`config.mk`:
```
export PLATFORM = ihp-sg13g2
export DESIGN_NAME = roulette_spin_ctrl_flat
export DESIGN_NICKNAME = d
export VERILOG_FILES = /design/src/rtl/roulette_pkg.sv /design/src/rtl/roulette_spin_ctrl_if.sv /design/src/rtl/roulette_spin_ctrl_btn_debounce.sv /design/src/rtl/roulette_spin_ctrl.sv /design/src/flat_wrapper.sv
export SDC_FILE = /design/constraint.sdc
export NUM_CORES = 1
export LEC_CHECK = 0
export BUFFER_PORTS_ARGS = -buffer_cell sg13g2_buf_2
export CORE_MARGIN = 22
export CORE_UTILIZATION = 50
export CTS_CLUSTER_DIAMETER = 80
export DETAILED_ROUTE_END_ITERATION = 12
export PLACE_DENSITY = 0.7
export SYNTH_ARGS = -nofsm -noshare
export SYNTH_HDL_FRONTEND = slang
export SYNTH_SLANG_ARGS = --single-unit
```
`constraint.sdc`:
```
create_clock -name clk -period 1.9 [get_ports clk]
set_input_delay 0 -clock clk [delete_from_list [all_inputs] [get_ports clk]]
set_output_delay 0 -clock clk [all_outputs]
set_load 0.03 [all_outputs]
```
`src/rtl/roulette_pkg.sv`:
```
// Shared types and default constants for the roulette datapath: spin controller
// and the downstream digit counter.
package roulette_pkg;

  typedef enum logic [1:0] {
    IDLE  = 2'd0,
    SPIN  = 2'd1,
    DECEL = 2'd2
  } spin_state_t;

  localparam int unsigned DEF_SYNC_STAGES     = 2;
  localparam int unsigned DEF_DEBOUNCE_CYCLES = 240000;
  localparam int unsigned DEF_FAST_PERIOD     = 60000;
  localparam int unsigned DEF_DECEL_STEP      = 6000;
  localparam int unsigned DEF_SLOW_PERIOD     = 600000;
  localparam int unsigned DEF_CNT_W           = 24;

  localparam int unsigned DIGIT_W = 4;

endpackage

```
`src/rtl/roulette_spin_ctrl_if.sv`:
```
// Button input and spin status outputs of the roulette spin controller.
interface roulette_spin_ctrl_if;
  logic btn_in;
  logic step_out;
  logic spinning;
  logic done;
  logic btn_level;

  modport master (
    output btn_in,
    input  step_out, spinning, done, btn_level
  );

  modport slave (
    input  btn_in,
    output step_out, spinning, done, btn_level
  );
endinterface

```
`src/rtl/roulette_spin_ctrl_btn_debounce.sv`:
```
// Button synchronizer and debouncer; emits the debounced level plus single-cycle
// press/release strobes aligned with the edge where the level changes.
module btn_debounce
  import roulette_pkg::*;
#(
  parameter int unsigned SYNC_STAGES     = DEF_SYNC_STAGES,
  parameter int unsigned DEBOUNCE_CYCLES = DEF_DEBOUNCE_CYCLES
) (
  input  logic clk,
  input  logic rst_n,
  input  logic btn_i,
  output logic level_o,
  output logic press_o,
  output logic release_o
);

  localparam int unsigned STAB_W = $clog2(DEBOUNCE_CYCLES + 1);

  logic [SYNC_STAGES-1:0] sync_q;
  logic [STAB_W-1:0]      stabCnt_q, stabCnt_d;
  logic                   level_q, level_d;
  logic                   syncBit, differs, toggle;

  assign syncBit = sync_q[SYNC_STAGES-1];
  assign differs = (syncBit != level_q);
  assign toggle  = differs && (stabCnt_q == STAB_W'(DEBOUNCE_CYCLES - 1));

  // Any sample matching the current level restarts the stability count.
  always_comb begin
    stabCnt_d = '0;
    level_d   = level_q;
    if (toggle) begin
      level_d = ~level_q;
    end else if (differs) begin
      stabCnt_d = stabCnt_q + 1'b1;
    end
  end

  always_ff @(posedge clk) begin
    if (!rst_n) begin
      sync_q    <= '0;
      stabCnt_q <= '0;
      level_q   <= 1'b0;
    end else begin
      sync_q    <= {sync_q[SYNC_STAGES-2:0], btn_i};
      stabCnt_q <= stabCnt_d;
      level_q   <= level_d;
    end
  end

  assign level_o   = level_q;
  assign press_o   = toggle & ~level_q;
  assign release_o = toggle &  level_q;

endmodule

```
`src/rtl/roulette_spin_ctrl.sv`:
```
// Spin controller: press-and-hold spins at a fixed step rate, release decays the
// rate linearly until the roulette stops and a done pulse is issued.
module roulette_spin_ctrl
  import roulette_pkg::*;
#(
  parameter int unsigned SYNC_STAGES     = DEF_SYNC_STAGES,
  parameter int unsigned DEBOUNCE_CYCLES = DEF_DEBOUNCE_CYCLES,
  parameter int unsigned FAST_PERIOD     = DEF_FAST_PERIOD,
  parameter int unsigned DECEL_STEP      = DEF_DECEL_STEP,
  parameter int unsigned SLOW_PERIOD     = DEF_SLOW_PERIOD,
  parameter int unsigned CNT_W           = DEF_CNT_W
) (
  input logic           clk,
  input logic           rst_n,
  roulette_spin_ctrl_if.slave bus
);

  spin_state_t      state_q, state_d;
  logic [CNT_W-1:0] tickCnt_q, tickCnt_d;
  logic [CNT_W-1:0] period_q, period_d;
  logic [CNT_W:0]   nextPeriod;
  logic             step_q, step_d;
  logic             done_q, done_d;
  logic             spinning_q;
  logic             btnLevel, pressPulse, releasePulse;
  logic             terminal;

  btn_debounce #(
    .SYNC_STAGES    (SYNC_STAGES),
    .DEBOUNCE_CYCLES(DEBOUNCE_CYCLES)
  ) u_debounce (
    .clk      (clk),
    .rst_n    (rst_n),
    .btn_i    (bus.btn_in),
    .level_o  (btnLevel),
    .press_o  (pressPulse),
    .release_o(releasePulse)
  );

  assign terminal   = (state_q != IDLE) && (tickCnt_q == period_q - 1'b1);
  assign nextPeriod = {1'b0, period_q} + (CNT_W+1)'(DECEL_STEP);

  // A press in DECEL takes priority over the deceleration bookkeeping, but the
  // step already due on that terminal tick is still emitted.
  always_comb begin
    state_d   = state_q;
    period_d  = period_q;
    tickCnt_d = terminal ? '0 : tickCnt_q + 1'b1;
    step_d    = terminal;
    done_d    = 1'b0;
    case (state_q)
      IDLE: begin
        tickCnt_d = '0;
        if (pressPulse) begin
          state_d  = SPIN;
          period_d = CNT_W'(FAST_PERIOD);
        end
      end
      SPIN: begin
        if (releasePulse) state_d = DECEL;
      end
      DECEL: begin
        if (pressPulse) begin
          state_d   = SPIN;
          period_d  = CNT_W'(FAST_PERIOD);
          tickCnt_d = '0;
        end else if (terminal) begin
          if (nextPeriod < (CNT_W+1)'(SLOW_PERIOD)) begin
            period_d = nextPeriod[CNT_W-1:0];
          end else begin
            state_d   = IDLE;
            tickCnt_d = '0;
            done_d    = 1'b1;
          end
        end
      end
      default: state_d = IDLE;
    endcase
  end

  always_ff @(posedge clk) begin
    if (!rst_n) begin
      state_q    <= IDLE;
      tickCnt_q  <= '0;
      period_q   <= '0;
      step_q     <= 1'b0;
      done_q     <= 1'b0;
      spinning_q <= 1'b0;
    end else begin
      state_q    <= state_d;
      tickCnt_q  <= tickCnt_d;
      period_q   <= period_d;
      step_q     <= step_d;
      done_q     <= done_d;
      spinning_q <= (state_d != IDLE);
    end
  end

  assign bus.step_out  = step_q;
  assign bus.done      = done_q;
  assign bus.spinning  = spinning_q;
  assign bus.btn_level = btnLevel;

endmodule

```
`src/flat_wrapper.sv`:
```
// flat-port wrapper written by rule: the top's interface ports become plain ports
module roulette_spin_ctrl_flat import roulette_pkg::*;
#(
  parameter int unsigned SYNC_STAGES     = DEF_SYNC_STAGES,
  parameter int unsigned DEBOUNCE_CYCLES = DEF_DEBOUNCE_CYCLES,
  parameter int unsigned FAST_PERIOD     = DEF_FAST_PERIOD,
  parameter int unsigned DECEL_STEP      = DEF_DECEL_STEP,
  parameter int unsigned SLOW_PERIOD     = DEF_SLOW_PERIOD,
  parameter int unsigned CNT_W           = DEF_CNT_W
)
  (clk, rst_n, bus_btn_in, bus_step_out, bus_spinning, bus_done, bus_btn_level);
  roulette_spin_ctrl_if bus_i ();
  input logic clk;
  input logic rst_n;
  input wire logic [$bits(bus_i.btn_in)-1:0] bus_btn_in;
  output wire logic [$bits(bus_i.step_out)-1:0] bus_step_out;
  output wire logic [$bits(bus_i.spinning)-1:0] bus_spinning;
  output wire logic [$bits(bus_i.done)-1:0] bus_done;
  output wire logic [$bits(bus_i.btn_level)-1:0] bus_btn_level;
  assign bus_i.btn_in = bus_btn_in;
  assign bus_step_out = bus_i.step_out;
  assign bus_spinning = bus_i.spinning;
  assign bus_done = bus_i.done;
  assign bus_btn_level = bus_i.btn_level;
  roulette_spin_ctrl #(.SYNC_STAGES(SYNC_STAGES), .DEBOUNCE_CYCLES(DEBOUNCE_CYCLES), .FAST_PERIOD(FAST_PERIOD), .DECEL_STEP(DECEL_STEP), .SLOW_PERIOD(SLOW_PERIOD), .CNT_W(CNT_W)) u_core (.clk(clk), .rst_n(rst_n), .bus(bus_i));
endmodule
```
==> reports/summary.log, run 1 <==
qor: run_status.status finished with violations
qor: run_status.failing_checks max-fanout violations
qor: die.starting_utilization_of_the_core_area 51.07%
qor: sta.finalSetupViolCount 0
qor: clock_network.cts.root.buffer_cell buf_4
qor: route.detailroute.via_count 3591
qor: sta.worst_slew_pin_slew 389.8 ps
qor: grt.grt_pass1_vias 3568
qor: placed_design.place_area 8317 sq um
qor: die.fp.dieArea 29350 sq um
qor: placed_design.gp_routability_congestion 0.4583
qor: clock_network.cts_tree done
qor: final_layout.postLayoutCellArea 9061 sq um
qor: final_layout.final_nets 621
qor: yosys.synthesis.area 8103 sq um
qor: die.die_w 171.3 um
qor: sta.final_critical_path_setup_slack 9.163 ps
qor: route.metal3_wirelength 5415 um
qor: setup_path.cp.required 2100 ps
qor: final_layout.antenna_cells_inserted 0
qor: yosys.synth.lib_cells_used.distinct 37
qor: clock_network.htree_num_levels 4
qor: clock_network.path_clk_slew 30 ps
qor: yosys.yosys_warnings 1
qor: pwr.total_switching_power 0.0004514 W
qor: final_layout.final.fill_count 848
qor: pwr.peakVddDrop 2.701 mV
qor: die.n_tap_cell 0
qor: setup_path.worst_setup_path_category flip-flop to flip-flop
qor: sta.finalWorstPathRequiredPeriod 1891 ps
qor: route.drt_iter0_markers 162
qor: final_layout.fin_util 57.11%
qor: clock_network.cts_sinks 70
qor: grt.globalRouteTotalUtil 6.338%
qor: yosys.yosys.area.top_type_share 42.32%
qor: grt.grt_antenna_before_repair 0
qor: sta.grt_setup_unrepaired true
qor: pwr.power.switching_fraction 14.54%
qor: route.route.detailed.wl_per_inst 20.88 um
qor: pwr.share_comb_of_total_power 1.2%
qor: route.postRouteWirelength 13070 um
qor: setup_path.crit_path_start_kind flip-flop
qor: placed_design.port_buffers 6
qor: route.drcViolationCount 0
qor: final_layout.flow.area_growth_from_synthesis 11.82%
qor: grt.maximum_number_of_pins_on_one_net_before_global_route_repair 17
qor: clock_network.max-clock-path-buffers 2
qor: sta.fanout_violations 1
qor: yosys.yosys.area.top_type dfrbpq_1
qor: pwr.p_per_area 342.6 nW/um^2
qor: die.placeableCoreArea 15870 sq um
qor: final_layout.final_layout_size_suffix_gt1_share 9.585%
qor: setup_path.worstPathArrival 2090 ps
qor: grt.grt_first_pass_wirelength 21130 um
qor: placed_design.placement.setup.worst_slack -33.60 ps
qor: placed_design.hpwl 9692 um
qor: route.routedLengthmetal2 7036 um
qor: sta.period_share 99.52%
qor: yosys.post_synth_main_area_contributors dfrbpq_1 (42%), nor2_1 (6.4%), xnor2_1 (5.7%), xor2_1 (5.7%), buf_8 (4.9%)
qor: die.core.rowCount 33
qor: yosys.post_syn_instances 505
qor: sta.slew_headroom 84.45%
qor: route.drt_pre_antenna_iters 4
qor: die.die_height 171.3 um
qor: pwr.p_int 0.002653 W
qor: final_layout.multiInputGateArea 3983 sq um
qor: route.route.antenna.remaining_nets 0
qor: route.dr.max_layer_used Metal4
qor: pwr.power_frac_clock 34.5%
qor: route.viasPerCell 5.736
qor: clock_network.tritoncts.num_buffers 17
qor: yosys.synth_area_per_cell 16.05 sq um
qor: pwr.power_frac_seq 64.3%
qor: setup_path.setup.worst_path.end_class flip-flop
qor: pwr.total_power 0.003105 W
qor: job.maxCapViolCount 0
qor: setup_path.largest_fanout_on_the_critical_path 5
qor: sta.worst_clk_skew 4.418 ps
qor: route.detailroute.wirelength.metal4 616 um
qor: sta.fmax 528.9 MHz
qor: pwr.p_leak 469.0 nW
qor: sta.fin_hold_ws 206.0 ps
qor: sta.final-hold-violation-count 0
qor: final_layout.register_area 3433 sq um
qor: yosys.synthFlopType dfrbpq_1
qor: sta.maxSlewViolCount 0
qor: yosys.synth.ff_latch_count 70
qor: hold_path.classification_of_the_worst_slack_hold_path primary input to flip-flop
qor: clock_network.clk_latency 330 ps
qor: die.io-pin-count 7
qor: yosys.synth_sequential_area_ratio 42.32%
qor: grt.grt_overflow 0
-- what timing repair did --
action / in CTS / in global routing
endpoints found under the hold margin: 6 / 0
gates resized for setup: 2 / 23
pin swaps: 3 / 20
setup buffers: 5 / 11
endpoints found under the setup margin: 39 / 45
hold buffers: 2 / 0
-- state kept, by name (all words and copies together), names as in the netlist --
register,count
u_core.tickCnt_q,24
u_core.bus.spinning,1
u_core.u_debounce.sync_q,2
u_core.bus.done,1
u_core.bus.step_out,1
u_core.state_q,2
u_core.period_q,20
u_core.u_debounce.level_o,1
u_core.u_debounce.stabCnt_q,18
-- worst paths after layout --
path                            slack [ps]                     endpoint                         from  cells past startpoint
worst max-delay path                     9           u_core.period_q[7]           u_core.period_q[5]                     12
worst min-delay path                   210  u_core.u_debounce.sync_q[0]                   bus_btn_in                      3
worst max register to register           9           u_core.period_q[7]           u_core.period_q[5]                     12
worst min register to register         270  u_core.u_debounce.sync_q[1]  u_core.u_debounce.sync_q[0]                      1
-- power groups by stage --
stage          Sequential, W  Clock [W]  Combinational [W]
3_5_place_dp         0.00202          0          0.0000330
4_1_cts              0.00200    0.00110          0.0000355
2_1_floorplan        0.00202          0          0.0000292
3_3_place_gp         0.00202          0          0.0000326
5_1_grt              0.00199    0.00116          0.0000440
6_report             0.00200    0.00107          0.0000380
-- worst max-delay path, cell delays in order, from the launching register on --
cell      delay (ps)
dfrbpq_2         190
nor4_2           190
buf_2            130
buf_1            100
and3_1           160
xnor2_1          100
nor4_2           140
nand4_1          160
buf_4            120
nor3_2           140
buf_1            170
a22oi_1           80
o21ai_1           70
-- layout by cell type (no fill, tap or decap), types with 3 or more instances in the layout --
cell type  Yosys  routed
and2_1        23      23
nand3_1       19      19
mux2_1         3       3
nor2b_1       16      16
dfrbpq_1      70      68
nor3_1        18      17
buf_8         17      21
tiehi          1      70
nand3b_1       7       7
nor2_1        72      71
o21ai_1       19      19
a221oi_1       7       7
a22oi_1        7       7
nor4_1        10       7
buf_1         14      43
nor3_2         3       4
nand2_1       32      31
a21oi_1       17      16
inv_1         13      23
and3_1         4       4
nor4_2         4       7
or2_1          5       4
xor2_1        32      32
nand4_1       14      14
or4_1          5       5
and4_1         5       5
a21o_1         7       6
xnor2_1       32      32
buf_2          3      15
nand2b_1      13      13
-- cells by family after synthesis --
logic type                after synthesis  share of synthesized area, %
xor gates and xnor gates               64                         11.46
DFF                                    70                         42.32
and+or+nand+nor                       255                         29.00
AOI/OAI and AO/OA                      57                         7.319
buffers and inverters                  55                         9.136
other                                   1                       0.08957
muxes                                   3                        0.6718
-- metrics by stage --
stage,setup TNS (ps),instances
6_report,0,626
2_1_floorplan,0,574
3_5_place_dp,-217.7,581
4_1_cts,-1.107,615
5_1_grt,-2017,626
3_3_place_gp,0,581
-- area by class of cell --
class | instances | share of cell area (%)
Multi-Input combinational cell | 379 | 43.95
Sequential cell | 70 | 37.89
Inverter | 14 | 0.8610
Clock inverter | 10 | 0.6007
Clock buffer | 17 | 4.325
Tie cell | 70 | 5.607
Timing Repair Buffer | 66 | 6.768
-- metal layers --
metal   global-route usage (%)  up-vias
Metal1                       -     1915
Metal2                   16.57     1571
Metal3                   9.498      105
Metal4                  0.1746        0
Metal5                       0        -
-- cells in the mapped netlist, types with 10 or more instances --
cell type	instances
nand3_1	19
a21oi_1	17
inv_1	13
nand2b_1	13
o21ai_1	19
xor2_1	32
nand4_1	14
xnor2_1	32
dfrbpq_1	70
nor4_1	10
nor3_1	18
buf_8	17
nor2_1	72
buf_1	14
and2_1	23
nor2b_1	16
nand2_1	32
Note: power is estimated with default switching activity, not from simulation.
==> inputs of run 2 (changes only) <==
- CTS_CLUSTER_SIZE: not set -> 6
- REMOVE_ABC_BUFFERS: not set -> 1
==> reports/summary.log, run 2 (synthesis gave the netlist of run 1 again) <==
qor: sta.final-hold-violation-count 0
qor: pwr.total_switching_power 0.0004559 W
qor: clock_network.clk_latency 340 ps
qor: clock_network.path_clk_slew 30 ps
qor: grt.grtUsagemetal4 0%
qor: final_layout.flow.area_growth_from_synthesis 12.47%
qor: setup_path.worstPathArrival 2040 ps
qor: placed_design.placement.setup.worst_slack -205.3 ps
qor: sta.fanout_violations 1
qor: final_layout.layout_commonest_cell nor2_1
qor: setup_path.rr_startpoint u_core.period_q[5]
qor: clock_network.cts_sinks 70
qor: grt.most_crowded_layer_gr Metal2
qor: clock_network.tritoncts.num_buffers 17
qor: setup_path.crit_path_start_kind flip-flop
qor: route.route.detailed.wl_per_inst 20.65 um
qor: hold_path.whs_endpoint u_core.u_debounce.sync_q[1]
qor: clock_network.max-clock-path-buffers 2
qor: placed_design.port_buffers 6
qor: grt.grt_overflow 0
qor: grt.grt.metal3_usage 9.269%
qor: die.starting_utilization_of_the_core_area 51.07%
qor: route.postRouteWirelength 13030 um
qor: sta.finalWorstPathRequiredPeriod 1833 ps
qor: hold_path.classification_of_the_worst_slack_hold_path flip-flop to flip-flop
qor: sta.period_share 96.49%
qor: pwr.share_comb_of_total_power 1.3%
qor: die.fp.dieArea 29350 sq um
qor: route.drcViolationCount 0
qor: hold_path.hold_depth 1
qor: final_layout.largestRegisters u_core.tickCnt_q x24, u_core.period_q x20, u_core.u_debounce.stabCnt_q x18
qor: sta.grt_setup_unrepaired true
qor: clock_network.htree_num_levels 4
qor: pwr.peakVddDrop 5.033 mV
qor: placed_design.hpwl 9765 um
qor: pwr.p_leak 459.5 nW
qor: final_layout.fin_util 57.44%
qor: setup_path.critPathBufInv 3
qor: setup_path.setup.worst_path.end_class flip-flop
qor: die.n_tap_cell 0
qor: setup_path.r2r-end u_core.period_q[19]
qor: sta.worst_clk_skew 9.528 ps
qor: hold_path.hold_path_startpoint u_core.u_debounce.sync_q[0]
qor: setup_path.cp_slowest_stage_delay 260 ps
qor: final_layout.antenna_cells_inserted 0
qor: final_layout.mostFrequentLayoutCells nor2_1 (72), tiehi (70), dfrbpq_1 (68)
qor: run_status.status finished with violations
qor: pwr.power_frac_seq 64.1%
qor: final_layout.final.fill_count 880
qor: grt.grt_antenna_before_repair 0
qor: die.core.rowCount 33
qor: route.detailroute.via_count 3600
qor: final_layout.regMostFlops u_core.tickCnt_q
qor: clock_network.cts_tree done
qor: pwr.p_int 0.002655 W
qor: die.die_height 171.3 um
qor: sta.slew_headroom 85.15%
qor: grt.grt_first_pass_wirelength 20940 um
qor: setup_path.timing.reg2reg.worst_path_depth 11
qor: final_layout.largest_reg_flops 24
qor: route.drt_pre_antenna_iters 4
qor: setup_path.critical-path-slowest-cell nor3_2
qor: sta.finalSetupViolCount 0
qor: setup_path.largest_fanout_on_the_critical_path 8
qor: setup_path.worst_setup_path_category flip-flop to flip-flop
qor: die.die_w 171.3 um
qor: grt.globalRouteTotalUtil 6.338%
qor: setup_path.critical_path.top_delay_family simple AND/OR/NAND/NOR gates
qor: sta.maxSlewViolCount 0
qor: run_status.failing_checks max-fanout violations
qor: setup_path.cp.required 2110 ps
qor: setup_path.worstPathCellList buf_1, nor3_2, and3_1, o21ai_1, a22oi_1, nand4_1, buf_4, nor3_2, buf_8, nand4_1, a21oi_1
qor: grt.maximum_number_of_pins_on_one_net_before_global_route_repair 17
qor: pwr.power_frac_clock 34.6%
qor: grt.grt_pass1_vias 3507
qor: final_layout.final_layout_size_suffix_gt1_share 9.509%
qor: final_layout.final_nets 626
qor: pwr.total_power 0.003111 W
qor: sta.fmax 545.5 MHz
qor: pwr.p_per_area 341.4 nW/um^2
qor: die.placeableCoreArea 15870 sq um
qor: grt.grt_use_metal2 17.04%
qor: setup_path.regToRegSetupSlack 70 ps
qor: sta.worst_slew_pin_slew 372.3 ps
qor: placed_design.gp_routability_congestion 0.4568
qor: pwr.power.switching_fraction 14.65%
qor: job.maxCapViolCount 0
qor: die.io-pin-count 7
qor: route.route.antenna.remaining_nets 0
qor: route.viasPerCell 5.705
qor: sta.final_critical_path_setup_slack 66.71 ps
qor: clock_network.cts.root.buffer_cell buf_4
qor: route.drt_iter0_markers 261
[run 2: cell count changes in the layout (fill, tap and decap cells not counted), sizes merged]
cell	change
buf	+4
dlygate4sd3	+1
[run 2: repair_timing]
action | 4_1_cts | 5_1_grt
endpoints found under the hold margin | 6 | 0
cloned | 0 | 0
resized for setup | 4 | 19
hold buffers | 3 | 0
setup buffers | 4 | 15
pin swaps | 2 | 14
setup endpoints to repair | 38 | 38
[run 2: per-stage QoR]
stage,cells,setup TNS (ps),hold WS (ps),cell area (sq um)
floorplan,533,-6489,86.54,7942
global placement,582,-3690,156.6,8337
detailed placement,582,-2797,160.4,8337
CTS,616,0,251.6,8880
global route,631,-295.8,252.9,9114
finish,631,0,266.8,9114
[run 2: cell type report]
cell class / instances / area (sq um) / share of cell area, %
clock buffers: 17 / 391.9 / 4.300
clock inverters: 10 / 54.43 / 0.5973
inverters: 14 / 78.02 / 0.8561
multi-input cells: 379 / 3984 / 43.72
flip-flops and latches: 70 / 3433 / 37.67
tie cells: 70 / 508.0 / 5.574
repair buffers: 71 / 664.1 / 7.286
[run 2: per-layer routing]
metal   part of all wire [%]  vias up  wire length (um)
Metal1                     -     1925                 -
Metal2                    56     1585              7297
Metal3                    40       88              5228
Metal4                   3.8        2               500
Metal5                 0.038        -                 5
[run 2: power groups by stage]
stage                     logic [W]  clock network (W)  registers (W)
after floorplan           0.0000231                  0        0.00202
after global placement    0.0000328                  0        0.00202
after detailed placement  0.0000331                  0        0.00202
after CTS                 0.0000369            0.00110        0.00199
after global routing      0.0000465            0.00116        0.00199
final                     0.0000404            0.00108        0.00200
[run 2: how the worst max path moves through the flow]
| stage | startpoint | to | slack [ps] | depth (start not counted) |
|---|---|---|---|---|
| floorplan | u_core.period_q[4] | u_core.period_q[19] | -200 | 8 |
| global placement | u_core.period_q[16] | u_core.period_q[15] | -190 | 9 |
| CTS | u_core.period_q[4] | u_core.period_q[15] | 9 | 11 |
| finish | u_core.period_q[5] | u_core.period_q[19] | 70 | 11 |
| detailed placement | u_core.period_q[16] | u_core.period_q[15] | -210 | 10 |
| global route | u_core.period_q[13] | u_core.period_q[19] | -50 | 11 |
==> inputs of run 3 (changes only) <==
--- a/config.mk
+++ b/config.mk
@@ -13,3 +13,3 @@
 export DETAILED_ROUTE_END_ITERATION = 12
-export PLACE_DENSITY = 0.7
+export PLACE_DENSITY = 0.77
 export REMOVE_ABC_BUFFERS = 1
--- a/constraint.sdc
+++ b/constraint.sdc
@@ -3,2 +3,2 @@
 set_output_delay 0 -clock clk [all_outputs]
-set_load 0.03 [all_outputs]
+set_load 0.1 [all_outputs]
==> reports/summary.log, run 3 (synthesis gave the netlist of run 1 again) <==
qor: die.starting_utilization_of_the_core_area 51.07%
qor: clock_network.max-clock-path-buffers 2
qor: setup_path.regToRegSetupSlack 50 ps
qor: grt.grt_first_pass_wirelength 20860 um
qor: die.die_height 171.3 um
qor: placed_design.hpwl 9596 um
qor: clock_network.clk_latency 340 ps
qor: route.route.antenna.remaining_nets 0
qor: setup_path.crit_path_start_kind flip-flop
qor: final_layout.mostFrequentLayoutCells nor2_1 (72), dfrbpq_1 (70), tiehi (70)
qor: clock_network.htree_num_levels 4
qor: die.placeableCoreArea 15870 sq um
qor: setup_path.worstPathArrival 2050 ps
qor: placed_design.place_area 8330 sq um
qor: clock_network.cts.root.buffer_cell buf_4
qor: placed_design.numPlacedInstances 583
qor: route.detailroute.via_count 3535
qor: sta.period_share 97.14%
qor: sta.fmax 541.8 MHz
qor: die.die_w 171.3 um
qor: final_layout.finish.cell_count_without_fillers 621
qor: run_status.failing_checks max-fanout violations
qor: sta.slew_headroom 87.04%
qor: clock_network.cts_sinks 70
qor: grt.grt_pass1_vias 3576
qor: sta.final_critical_path_setup_slack 54.42 ps
qor: final_layout.final_layout_size_suffix_gt1_share 7.568%
qor: clock_network.cts_tree done
qor: placed_design.port_buffers 6
qor: run_status.status finished with violations
qor: pwr.p_per_area 349.3 nW/um^2
qor: sta.maxSlewViolCount 0
qor: setup_path.largest_fanout_on_the_critical_path 8
qor: route.drcViolationCount 0
qor: pwr.p_leak 471.5 nW
qor: grt.globalRouteTotalUtil 6.214%
qor: final_layout.postLayoutCellArea 8927 sq um
qor: setup_path.setup.worst_path.end_class flip-flop
qor: sta.finalWorstPathRequiredPeriod 1846 ps
qor: sta.worst_slew_pin_slew 325.0 ps
qor: final_layout.layout_commonest_cell nor2_1
qor: clock_network.tritoncts.num_buffers 17
qor: hold_path.classification_of_the_worst_slack_hold_path primary input to flip-flop
qor: grt.grt_antenna_before_repair 0
qor: final_layout.regMostFlops u_core.tickCnt_q
qor: setup_path.cp.required 2110 ps
qor: sta.final-hold-violation-count 0
qor: grt.maximum_number_of_pins_on_one_net_before_global_route_repair 17
qor: final_layout.antenna_cells_inserted 0
qor: route.drt_iter0_markers 213
qor: final_layout.final_nets 616
qor: placed_design.placement.setup.worst_slack -31.02 ps
qor: sta.fanout_violations 1
qor: sta.finalSetupViolCount 0
qor: die.n_tap_cell 0
qor: pwr.peakVddDrop 4.566 mV
qor: route.postRouteWirelength 12640 um
qor: die.core.rowCount 33
qor: grt.grt_overflow 0
qor: final_layout.largestRegisters u_core.tickCnt_q x24, u_core.period_q x20, u_core.u_debounce.stabCnt_q x18
qor: die.fp.dieArea 29350 sq um
qor: final_layout.final.fill_count 872
qor: route.drt_pre_antenna_iters 4
qor: sta.worst_clk_skew 5.569 ps
qor: placed_design.gp_routability_congestion 0.4635
qor: route.viasPerCell 5.692
qor: final_layout.flow.area_growth_from_synthesis 10.17%
qor: die.io-pin-count 7
qor: job.maxCapViolCount 0
qor: sta.fin_tns_setup 0 ps
qor: route.route.detailed.wl_per_inst 20.36 um
qor: setup_path.worst_setup_path_category flip-flop to flip-flop
qor: final_layout.largest_reg_flops 24
qor: clock_network.path_clk_slew 30 ps
run 3: cell types whose count changed in the layout (fill, tap and decap cells not counted), sizes merged:
cell / delta
buf: -10
run 3: path summary, 6_finish.rpt:
| check | depth (start not counted) | from | end |
|---|---|---|---|
| min | 4 | rst_n | u_core.u_debounce.level_o |
| min reg2reg | 1 | u_core.u_debounce.sync_q[0] | u_core.u_debounce.sync_q[1] |
| max reg2reg | 11 | u_core.period_q[6] | u_core.period_q[19] |
| max | 11 | u_core.period_q[6] | u_core.period_q[19] |
run 3: final cells by class:
class / instances / area, sq um / area share, %
Clock buffer: 17 / 391.9 / 4.390
Clock inverter: 10 / 54.43 / 0.6098
Inverter: 14 / 78.02 / 0.8740
Multi-Input combinational cell: 379 / 3954 / 44.29
Sequential cell: 70 / 3429 / 38.41
Tie cell: 70 / 508.0 / 5.691
Timing Repair Buffer: 61 / 511.7 / 5.732
run 3: stage by stage:
stage	hold slack, ps	util, %	total power [W]
finish	260.7	56.26	0.003118
CTS	249.5	55.68	0.003140
floorplan	86.54	-	0.002039
global placement	160.4	52.50	0.002049
global route	240.1	56.26	0.003207
detailed placement	162.4	52.50	0.002049
run 3: critical path, cell delays in order, from the launching register on:
cell	delay (ps)
dfrbpq_1	180
nor4_2	180
buf_2	140
xnor2_1	100
nand4_1	200
nor4_2	160
nand4_1	150
buf_4	140
nor3_2	100
buf_4	140
nand4_1	120
a21oi_1	100
run 3: repair_timing:
action,4_1_cts,5_1_grt
hold endpoints to repair,8,0
setup buffers,1,7
pin swaps,1,9
setup endpoints to repair,21,42
hold buffers,3,0
gates resized for setup,0,8
run 3: routing by layer:
metal   vias to the layer above  global-route usage, %  routed length (um)  part of all wire [%]
Metal1                     1904                      -                   -                     -
Metal2                     1530                  17.28                7227                    57
Metal3                      101                  8.619                4868                    39
Metal4                        0                0.04761                 547                   4.3
Metal5                        -                      0                   0                     0
run 3: power breakdown:
group	switching, W	total, W	internal [W]
clock network	0.000434	0.00108	0.000650
registers	0.000000634	0.00199	0.00199
logic	0.0000291	0.0000388	0.00000961
total	0.000463	0.00312	0.00265
